===== config.mk =====
export PLATFORM = ihp-sg13g2
export DESIGN_NAME = fir_filter_acc
export DESIGN_NICKNAME = d
export VERILOG_FILES = /design/src/rtl/fir_filter_acc.sv
export SDC_FILE = /design/constraint.sdc
export NUM_CORES = 1
export LEC_CHECK = 0
export BUFFER_PORTS_ARGS = -buffer_cell sg13g2_buf_2
export CORE_UTILIZATION = 50
export DETAILED_ROUTE_END_ITERATION = 10
export PLACE_DENSITY = 0.84
export SLEW_MARGIN = 20
export SYNTH_ARGS = -nofsm -noshare
export SYNTH_HDL_FRONTEND = slang
export SYNTH_SLANG_ARGS = --single-unit

===== constraint.sdc =====
create_clock -name clk -period 2.25 [get_ports clk]
set_input_delay 0.225 -clock clk [delete_from_list [all_inputs] [get_ports clk]]
set_output_delay 0.225 -clock clk [all_outputs]
set_load 0.02 [all_outputs]

===== src/rtl/fir_filter_acc.sv =====
// Per-channel FIR accumulator: sums TAPS signed products, normalizes, clamps to 8 bits, emits RGB pixel.
// Build option: define FIR_ACC_ROUND_EN for round-half-up normalization (default truncates).
module fir_filter_acc #(
   parameter int unsigned TAPS  = 9,
   parameter int unsigned ACC_W = 21,
   parameter int unsigned SHIFT = 4
) (
   input  logic                clk,
   input  logic                rst_n,
   input  logic                mac_en,
   input  logic                mac_clr,
   input  logic signed [16:0]  filter_r,
   input  logic signed [16:0]  filter_g,
   input  logic signed [16:0]  filter_b,
   output logic                acc_ready,
   output logic [23:0]         pix_out,
   output logic                pix_valid,
   input  logic                out_ready,
   output logic [7:0]          tap_cnt,
   output logic                err_drop
);

   localparam int unsigned RW = ACC_W + 1;
`ifdef FIR_ACC_ROUND_EN
   localparam int unsigned RND = (SHIFT > 0) ? (1 << (SHIFT - 1)) : 0;
`endif

   typedef enum logic [1:0] {IDLE, ACCUM, OUT} state_t;

   state_t                   state_q, state_nx;
   logic signed [ACC_W-1:0]  acc_r, acc_g, acc_b;
   logic signed [ACC_W-1:0]  sum_r, sum_g, sum_b;
   logic                     accept, last;

   assign sum_r  = acc_r + ACC_W'(filter_r);
   assign sum_g  = acc_g + ACC_W'(filter_g);
   assign sum_b  = acc_b + ACC_W'(filter_b);
   assign accept = mac_en && acc_ready;
   assign last   = accept && (tap_cnt == 8'(TAPS - 1));

   // One extra bit so the rounding offset cannot overflow a full-scale sum.
   function automatic logic [7:0] norm_clamp(input logic signed [ACC_W-1:0] sum);
      logic signed [RW-1:0] n;
`ifdef FIR_ACC_ROUND_EN
      n = (RW'(sum) + $signed(RW'(RND))) >>> SHIFT;
`else
      n = RW'(sum) >>> SHIFT;
`endif
      if (n[RW-1])
         return 8'd0;
      else if (n > $signed(RW'(255)))
         return 8'd255;
      else
         return n[7:0];
   endfunction

   // State register; acc_ready tracks "not in OUT" as a flop.
   always_ff @(posedge clk) begin
      if (!rst_n) begin
         state_q   <= IDLE;
         acc_ready <= 1'b1;
      end else begin
         state_q   <= state_nx;
         acc_ready <= (state_nx != OUT);
      end
   end

   // Next-state logic; mac_clr overrides, and a same-cycle product restarts the window.
   always_comb begin
      state_nx = state_q;
      case (state_q)
         IDLE:    if (last) state_nx = OUT; else if (accept) state_nx = ACCUM;
         ACCUM:   if (last) state_nx = OUT;
         OUT:     if (out_ready) state_nx = IDLE;
         default: state_nx = IDLE;
      endcase
      if (mac_clr)
         state_nx = mac_en ? ACCUM : IDLE;
   end

   // Accumulators, tap count, output pixel and drop flag.
   always_ff @(posedge clk) begin
      if (!rst_n) begin
         acc_r     <= '0;
         acc_g     <= '0;
         acc_b     <= '0;
         tap_cnt   <= 8'd0;
         pix_out   <= 24'd0;
         pix_valid <= 1'b0;
         err_drop  <= 1'b0;
      end else if (mac_clr) begin
         acc_r     <= mac_en ? ACC_W'(filter_r) : '0;
         acc_g     <= mac_en ? ACC_W'(filter_g) : '0;
         acc_b     <= mac_en ? ACC_W'(filter_b) : '0;
         tap_cnt   <= mac_en ? 8'd1 : 8'd0;
         pix_valid <= 1'b0;
         err_drop  <= 1'b0;
      end else begin
         if (mac_en && !acc_ready)
            err_drop <= 1'b1;
         if (state_q == OUT && out_ready)
            pix_valid <= 1'b0;
         if (last) begin
            pix_out   <= {norm_clamp(sum_r), norm_clamp(sum_g), norm_clamp(sum_b)};
            pix_valid <= 1'b1;
            acc_r     <= '0;
            acc_g     <= '0;
            acc_b     <= '0;
            tap_cnt   <= 8'd0;
         end else if (accept) begin
            acc_r     <= sum_r;
            acc_g     <= sum_g;
            acc_b     <= sum_b;
            tap_cnt   <= tap_cnt + 8'd1;
         end
      end
   end

endmodule


==> results of run 1 <==
## cells in the mapped netlist, types with 12 or more instances
| library cell | number |
|---|---|
| a21o_1 | 28 |
| a21oi_1 | 96 |
| a221oi_1 | 35 |
| a22oi_1 | 58 |
| and2_1 | 49 |
| buf_1 | 101 |
| dfrbpq_1 | 100 |
| inv_1 | 46 |
| mux2_1 | 18 |
| nand2_1 | 92 |
| nand2b_1 | 12 |
| nand3_1 | 34 |
| nand4_1 | 19 |
| nor2_1 | 119 |
| nor2b_1 | 17 |
| nor3_1 | 44 |
| nor4_1 | 18 |
| o21ai_1 | 94 |
| or2_1 | 15 |
| or3_1 | 12 |
| xnor2_1 | 51 |
| xor2_1 | 30 |
## cells by family (layout without fill, tap and decap cells)
kind of cell           after synthesis  in the layout
buffers and inverters              154            299
flip-flops                         100            100
AO/OA/AOI/OAI                      313            313
other                                1            100
AND/OR/NAND/NOR                    449            449
XOR/XNOR                            81             81
multiplexers                        18             18
## how the worst max path moves through the flow
| stage | from | end | slack (ps) | depth (start not counted) |
|---|---|---|---|---|
| after global placement | filter_b[0] | pix_out[6] | -60 | 14 |
| after CTS | acc_b[1] | pix_out[2] | -30 | 14 |
| after floorplan | filter_b[1] | pix_out[7] | 110 | 13 |
| after global routing | acc_b[1] | pix_out[4] | -370 | 16 |
| final | acc_b[1] | pix_out[4] | -250 | 16 |
| after detailed placement | filter_b[1] | pix_out[2] | -290 | 14 |
## timing repair
action,in CTS,in global routing
setup buffers,10,28
resized for setup,5,38
setup endpoints to repair,12,36
pin swaps,23,63
## flip-flops by register name, indices dropped and copies added (netlist names)
| register | flops |
|---|---|
| acc_b | 21 |
| acc_g | 21 |
| acc_r | 21 |
| acc_ready | 1 |
| err_drop | 1 |
| pix_out | 24 |
| pix_valid | 1 |
| state_q | 2 |
| tap_cnt | 8 |
## layer usage
layer | part of all wire (%) | vias up | GRT usage (%)
Metal1 | - | 4352 | -
Metal3 | 42 | 309 | 14.9
Metal2 | 53 | 3782 | 25.1
Metal5 | 0.060 | - | 0
Metal4 | 5.6 | 3 | 0.115
## final cells by class
class / instances / area, µm²
clock inverters: 12 / 65.3
multi-input cells: 861 / 8790
clock buffers: 17 / 749
repair buffers: 224 / 1890
flip-flops and latches: 100 / 4920
fillers: 1571 / 11000
tie cells: 100 / 726
inverters: 46 / 250
## power groups by stage
stage,Combinational [mW],Sequential [mW],Clock (mW)
final,0.984,2.62,1.65
after detailed placement,0.908,2.63,0
after global placement,0.879,2.63,0
after CTS,0.931,2.61,1.68
after global routing,1.09,2.63,1.74
after floorplan,0.738,2.58,0
==> flow_metrics.tcl, run 1 <==
set metrics [dict create \
    status "finished, violations left" \
    violations "fanout limit, setup timing" \
    synth-seq-cells 100 \
    coreArea_um2 28300 \
    first_pass_iters 5 \
    peakVddDrop_uv 6260 \
    grt_max_degree 17 \
    wl_metal2_um 16700 \
    ys_top_cells_by_area "dfrbpq_1 34%, a21oi_1 6.0%, nor2_1 5.9%" \
    critPathCaptureType "register" \
    final_area_um2 17400 \
    worstReg2RegEnd "pix_out[4]" \
    nWellTaps 0 \
    nNetsFinal 1406 \
    area_growth_pct 18.9 \
    worst_pin_slew_ps 336 \
    pwr-share-comb_pct 18.7 \
    drt-initial-drc-count 622 \
    drcViolationCount 0 \
    switching_share_pct 23.1 \
    routed-wl-metal3_um 13200 \
    yosysWarningCount 1 \
    globalplace.congestion 0.498 \
    fin_crit_sh_pct 111 \
    stdcell_count 1360 \
    synth_comb_area_leader "simple AND/OR/NAND/NOR gates" \
    final_common_cell "nor2_1" \
    power_per_cell_area_nw_per_um2 302 \
    final_cell_mix "114 x nor2_1, 112 x buf_1, 106 x buf_2" \
    total_power_mw 5.25 \
    cp_max_fo 7 \
    dpl-instance-area_um2 16100 \
    synth_mux_area_share_pct 2.23 \
    syn_avg_cell_area_um2 13.1 \
    dieArea_um2 42400 \
    switchingPower_mw 1.22 \
    viasPerCell 6.21 \
    cts_sinks 100 \
    vias 8446 \
    fmax_ghz 0.401 \
    cts_tree "done" \
    insertedDiodeCount 0 \
    dieHeight_um 206 \
    h-tree-depth 4 \
    p_int_mw 4.04 \
    numPortBuffers 90 \
    synth_top_area_share_pct 33.5 \
    yosys.area.top_type "dfrbpq_1" \
    setup_ws_ps -246 \
    r2r_start "acc_b[1]" \
    ant_nets 0 \
    syn_inst 1116 \
    pre_cts_ws_ps -292 \
    antenna_found_initial 0 \
    drt-wirelength-per-cell_um 23.3 \
    rsz0062_at_grt "true" \
    leakagePower_nw 769 \
    rows 44 \
    synth-xor-area-share_pct 8.04 \
    crit_slowest_cell "or4_1" \
    wl_um 31700 \
    drive_above_1_share_pct 12.3 \
    cp.arrival_ps 2670 \
    finalHoldViolations 0 \
    pwr-share-seq_pct 49.9 \
    grt_pass1_wl_um 49600 \
    critPathTopFamily "simple AND/OR/NAND/NOR gates" \
    worst_ep_required_time_ps 2430 \
    slowest_delay_ps 260 \
    r2r_slack_ps -250 \
    worstHoldPathCells 2 \
    synth_top_flop_cell "dfrbpq_1" \
    dp.cells 1296 \
    fin_util_pct 61.3 \
    clk_latency_ps 300 \
    grt_pass1_vias 7977 \
    synthSimpleGateAreaFrac_pct 26.8 \
    netlist_area_um2 14600 \
    worst-path-buf-inv 5 \
    clk_pin_slew_worst_paths_ps 30 \
    seq_area_frac_synth_pct 33.5 \
    drv_slew 0 \
    worstHoldStart "rst_n" \
    fin_worst_skew_ps 5.39 \
    ios 91 \
    die_x_um 206 \
    layout_min_cycle_time_ps 2500 \
    wl_metal4_um 1780 \
    start_kind "register" \
    cts_buffers 17 \
    tns_ps -1900 \
    maxCapViolations 0 \
    gr-usage-all-layers_pct 9.78 \
    synth_cell_types 32 \
    dp_hpwl_um 23900 \
    root_buffer "buf_8" \
    holdPathEnd "acc_r[9]" \
    cpMostUsedCell "buf_2" \
    start_util_pct 51.6 \
    setup_viol 12 \
    hold_path.class "in -> reg" \
    grt-ovfl-total 0 \
    synth_compound_area_share_pct 22.2 \
    cp_cell_sequence "a22oi_1 > or4_1 > a221oi_1 > buf_2 > nor4_2 > nor4_2 > buf_1 > nor4_1 > o21ai_1 > nand3_1 > buf_2 > buf_2 > mux2_2 > buf_1 > a221oi_1 > a22oi_1" \
    critical_path_class "reg -> reg" \
    clock_power_share_pct 31.4 \
    whs_ps 133 \
    ctsHoldBuffers 0 \
    clockBufferDepth 2 \
    max_slew_margin_pct 86.6 \
    r2r_cells 16 \
    drv_fanout 1 \
]
(Power assumes the default switching activity.)
==> run 2, diff against run 1 <==
- CORE_UTILIZATION: 50 -> 30
- PLACE_DENSITY: 0.84 -> 0.57
- clock period: 2.25 -> 2.8 ns (I/O delays scaled with it)
==> run 2 against run 1 <==
Against the previous run:
- the flow finishes with violations (fanout limit)
- sequential power down 20%
- critical path depth fell by 3
- maximum frequency rose by 1.5%
- clock power is 17% lower
- critical path type unchanged
- highest routed layer is now Metal4
==> flow_metrics.tcl, run 2 (synthesis results as in run 1) <==
set metrics [dict create \
    status "finished, violations left" \
    violations "fanout limit" \
    ant_nets 0 \
    clk_latency_ps 310 \
    pre_cts_ws_ps 151 \
    critPathCaptureType "register" \
    numPortBuffers 90 \
    r2r_slack_ps 340 \
    setup_ws_ps 341 \
    first_pass_iters 4 \
    regMostFlops "pix_out" \
    hold_path.class "in -> reg" \
    grt_pass1_vias 7939 \
    start_kind "register" \
    crit_slowest_cell "a221oi_1" \
    largest_reg_flops 24 \
    cp_cell_sequence "a22oi_1 > or4_1 > a221oi_1 > nor4_1 > nor4_2 > nor3_2 > o21ai_1 > xor2_1 > mux2_1 > a21oi_2 > nor4_2 > buf_1 > a22oi_1" \
    worst_pin_slew_ps 395 \
    fin_util_pct 34.6 \
    fmax_ghz 0.407 \
    peakVddDrop_uv 3520 \
    ios 91 \
    die_x_um 256 \
    vias 7920 \
    viasPerCell 6.11 \
    cts_buffers 17 \
    dieHeight_um 256 \
    critical_path_class "reg -> reg" \
    total_power_mw 4.20 \
    nWellTaps 0 \
    cp.arrival_ps 2630 \
    wl_um 33100 \
    clk_pin_slew_worst_paths_ps 30 \
    final_common_cell "nor2_1" \
    maxCapViolations 0 \
    cp_max_fo 8 \
    crit_start "acc_b[1]" \
    power_per_cell_area_nw_per_um2 252 \
    fin_worst_skew_ps 10.2 \
    max_slew_margin_pct 84.3 \
    worstHoldStart "filter_r[0]" \
    drv_slew 0 \
    r2r_start "acc_b[1]" \
    worst_ep_required_time_ps 2970 \
    drt-wirelength-per-cell_um 25.6 \
    final_cell_mix "119 x nor2_1, 100 x dfrbpq_1, 100 x tiehi" \
    coreArea_um2 48300 \
    grt_max_degree 17 \
    cts_tree "done" \
    clockBufferDepth 2 \
    nNetsFinal 1342 \
    finalHoldViolations 0 \
    post_cts_resized 0 \
    rsz0062_at_grt "false" \
    cts_sinks 100 \
    multiInputGateArea_um2 8660 \
    area_growth_pct 14.2 \
    setup_viol 0 \
    drt-initial-drc-count 406 \
    grt-ovfl-total 0 \
    regArea_um2 4900 \
    root_buffer "buf_8" \
    gr-usage-all-layers_pct 6.72 \
    drv_fanout 1 \
    slowest_delay_ps 260 \
    insertedDiodeCount 0 \
    h-tree-depth 4 \
    worst-path-buf-inv 1 \
    critPathTopFamily "simple AND/OR/NAND/NOR gates" \
    tns_ps 0 \
    grt_pass1_wl_um 51600 \
    layout_min_cycle_time_ps 2460 \
    antenna_found_initial 0 \
    start_util_pct 30.3 \
    dieArea_um2 65400 \
    leakagePower_nw 2030 \
    dp_hpwl_um 26100 \
    drcViolationCount 0 \
    drive_above_1_share_pct 9.10 \
    rows 58 \
    cts_setup_buffers 0 \
    ctsHoldBuffers 0 \
    globalplace.congestion 0.485 \
    fillers 3237 \
    fin_crit_sh_pct 87.8 \
]
-- run 2: cell types whose count changed in the layout (fill, tap and decap cells not counted), sizes merged --
cell / change
buf: -64
-- run 2: final timing paths --
check                     end  cells after the start
setup / recovery   pix_out[0]                     13
hold / removal       acc_r[0]                      3
setup reg to reg   pix_out[0]                     13
hold reg to reg   pix_out[17]                      2
-- run 2: stage by stage --
step / instance area (µm²) / hold WS (ps) / std cells
floorplan: 15300 / 285 / 1215
global placement: 15900 / 276 / 1266
detailed placement: 15900 / 276 / 1266
CTS: 16700 / 153 / 1295
global route: 16700 / 124 / 1296
finish: 16700 / 172 / 1296
-- run 2: routing by layer --
| layer | share of wire (%) | global-route usage [%] | up-vias | wire length [µm] |
|---|---|---|---|---|
| Metal3 | 47 | 11.4 | 81 | 15400 |
| Metal2 | 52 | 15.9 | 3624 | 17300 |
| Metal4 | 1.2 | 0 | 0 | 406 |
| Metal5 | 0 | 0 | - | 0 |
| Metal1 | - | - | 4215 | - |
-- run 2: power breakdown --
part / total [mW] / internal, mW / switching, mW
registers: 2.10 / 2.03 / 0.0666
clock network: 1.37 / 0.870 / 0.496
logic: 0.730 / 0.302 / 0.428
-- run 2: layout make-up --
type,instances,area share [%]
Inverter,46,1.50
Sequential cell,100,29.4
Clock buffer,17,4.49
Tie cell,100,4.35
Timing Repair Buffer,160,8.02
Multi-Input combinational cell,861,51.9
Clock inverter,12,0.391
-- run 2: worst reg2reg max path: cells and delay by family, from the launching register on --
kind	cells	stage delay, ps
flops	1	210
simple gates	5	830
compound gates	5	760
buf+inv	1	210
xor+xnor	1	190
mux	1	130
==> run 3, diff against run 2 <==
- ABC_AREA: default -> 1
==> run 3 against run 2 <==
Against the previous run:
- the run still ends with fanout limit unresolved
- via count shrank 13%
- largest power group unchanged
- synthesized cell count shrank 7.4%
- register-to-register slack gained 50 ps
- critical path type unchanged
- cell area is 6.3% lower
- area after synthesis is 9.1% lower
- non-clock buffer count decreased by 11
==> flow_metrics.tcl, run 3 <==
set metrics [dict create \
    vias 6877 \
    seq_area_frac_synth_pct 36.9 \
    drv_slew 0 \
    clk_latency_ps 310 \
    wl_um 28000 \
    drt-initial-drc-count 285 \
    yosysWarningCount 1 \
    drv_fanout 1 \
    ys_top_cells_by_area "dfrbpq_1 37%, nand2_1 12%, a21oi_1 7.8%" \
    fin_crit_sh_pct 86.1 \
    synthSimpleGateAreaFrac_pct 32.4 \
    post_cts_resized 0 \
    fmax_ghz 0.415 \
    synth-xor-area-share_pct 7.21 \
    critical_path_class "reg -> reg" \
    max_slew_margin_pct 83.9 \
    pwr-share-seq_pct 50.6 \
    slowest_delay_ps 260 \
    clk_pin_slew_worst_paths_ps 30 \
    root_buffer "buf_8" \
    synth_top_area_share_pct 36.9 \
    worst_ep_required_time_ps 2980 \
    drcViolationCount 0 \
    hold_path.class "in -> reg" \
    final_common_cell "nand2_1" \
    regMostFlops "pix_out" \
    grt-ovfl-total 0 \
    rows 55 \
    cts_setup_buffers 0 \
    power_per_cell_area_nw_per_um2 263 \
    h-tree-depth 4 \
    final_cell_mix "215 x nand2_1, 114 x a21oi_1, 104 x inv_1" \
    worst_pin_slew_ps 404 \
    drt-wirelength-per-cell_um 22.1 \
    syn_inst 1033 \
    p_int_mw 3.17 \
    total_power_mw 4.11 \
    fin_worst_skew_ps 13.5 \
    insertedDiodeCount 0 \
    yosys.area.top_type "dfrbpq_1" \
    cp_max_fo 8 \
    first_pass_iters 4 \
    syn_avg_cell_area_um2 12.9 \
    violations "fanout limit" \
    cts_tree "done" \
    finalHoldViolations 0 \
    ctsHoldBuffers 0 \
    die_x_um 245 \
    dieHeight_um 245 \
    antenna_found_initial 0 \
    area_growth_pct 17.7 \
    ant_nets 0 \
    grt_pass1_vias 7160 \
    gr-usage-all-layers_pct 6.25 \
    cpMostUsedCell "nand2_2" \
    rsz0062_at_grt "false" \
    largest_reg_flops 24 \
    grt_pass1_wl_um 44500 \
    grt_max_degree 17 \
    maxCapViolations 0 \
    dp_hpwl_um 22500 \
    setup_viol 0 \
    layout_min_cycle_time_ps 2410 \
    viasPerCell 5.43 \
    synth_mux_area_share_pct 0 \
    peakVddDrop_uv 3620 \
    switchingPower_mw 0.938 \
    leakagePower_nw 1800 \
    nNetsFinal 1313 \
    synth_cell_types 28 \
    clock_power_share_pct 32.8 \
    critPathCaptureType "register" \
    globalplace.congestion 0.511 \
    netlist_area_um2 13300 \
    synth-seq-cells 100 \
    pwr-share-comb_pct 16.6 \
    synth_commonest_cells "215 x nand2_1, 114 x a21oi_1, 100 x dfrbpq_1" \
    synth_top_flop_cell "dfrbpq_1" \
    crit_slowest_cell "nand3_1" \
    clockBufferDepth 2 \
    cp.arrival_ps 2590 \
    numPortBuffers 90 \
    tns_ps 0 \
    status "finished, violations left" \
    nWellTaps 0 \
    coreArea_um2 43600 \
    cts_buffers 17 \
    yosysMostFrequentCell "nand2_1" \
    start_kind "register" \
    ios 91 \
    switching_share_pct 22.8 \
    start_util_pct 30.5 \
    cts_sinks 100 \
    synth_comb_area_leader "simple AND/OR/NAND/NOR gates" \
    synth_compound_area_share_pct 16.2 \
    dieArea_um2 60300 \
    drive_above_1_share_pct 14.8 \
]
-- run 3: cell types whose count changed in the layout (fill, tap and decap cells not counted), sizes merged, moves of 24 or more --
cell,delta
o21ai,-36
nand2,+178
inv,+48
a21oi,+24
nand2b,+42
and2,-43
nor2,-39
a21o,-27
a22oi,-58
-- run 3: per-layer routing --
metal	global-route usage, %	part of all wire (%)	up-vias	wire length (µm)
Metal5	0	0.12	-	35
Metal4	0	1.3	4	355
Metal3	10.8	46	84	13000
Metal2	14.6	52	2999	14600
Metal1	-	-	3790	-
-- run 3: worst max-delay path: cells and delay by family (launching register included) --
kind | cells | cell delay (ps)
flops | 1 | 190
simple gates | 27 | 1970
compound gates | 1 | 140
-- run 3: power by group through the flow --
stage / Combinational (mW) / Sequential [mW] / Clock [mW]
floorplan: 0.530 / 2.09 / 0
global placement: 0.681 / 2.10 / 0
detailed placement: 0.680 / 2.10 / 0
CTS: 0.682 / 2.08 / 1.40
global route: 0.771 / 2.09 / 1.46
finish: 0.682 / 2.08 / 1.35
-- run 3: per-stage QoR --
| stage | hold WS, ps | cells | setup WS [ps] | utilization (%) | cell area [µm²] |
|---|---|---|---|---|---|
| CTS | 152 | 1267 | 369 | 35.9 | 15600 |
| floorplan | 280 | 1132 | 704 | - | 14000 |
| detailed placement | 291 | 1238 | 204 | 34.0 | 14800 |
| finish | 168 | 1267 | 389 | 35.9 | 15600 |
| global route | 123 | 1267 | 62.1 | 35.9 | 15600 |
| global placement | 288 | 1238 | 231 | 34.0 | 14800 |
-- run 3: area by class of cell --
type                    instances  area, µm²
clock buffers                  17        749
clock inverters                12       65.3
fillers                      2914      28000
inverters                      94        523
multi-input cells             795       7420
flip-flops and latches        100       4900
tie cells                     100        726
repair buffers                149       1260
-- run 3: logic make-up after synthesis --
family / after synthesis
AND/OR/NAND/NOR: 516
AO/OA/AOI/OAI: 213
buffers and inverters: 137
flip-flops: 100
XOR/XNOR: 66
other: 1
-- run 3: final timing paths --
path | from | cells past startpoint | end | slack (ps)
max | acc_b[0] | 28 | pix_out[0] | 390
min | mac_en | 3 | err_drop | 170
min reg2reg | err_drop | 2 | err_drop | 290
max reg2reg | acc_b[0] | 28 | pix_out[0] | 390
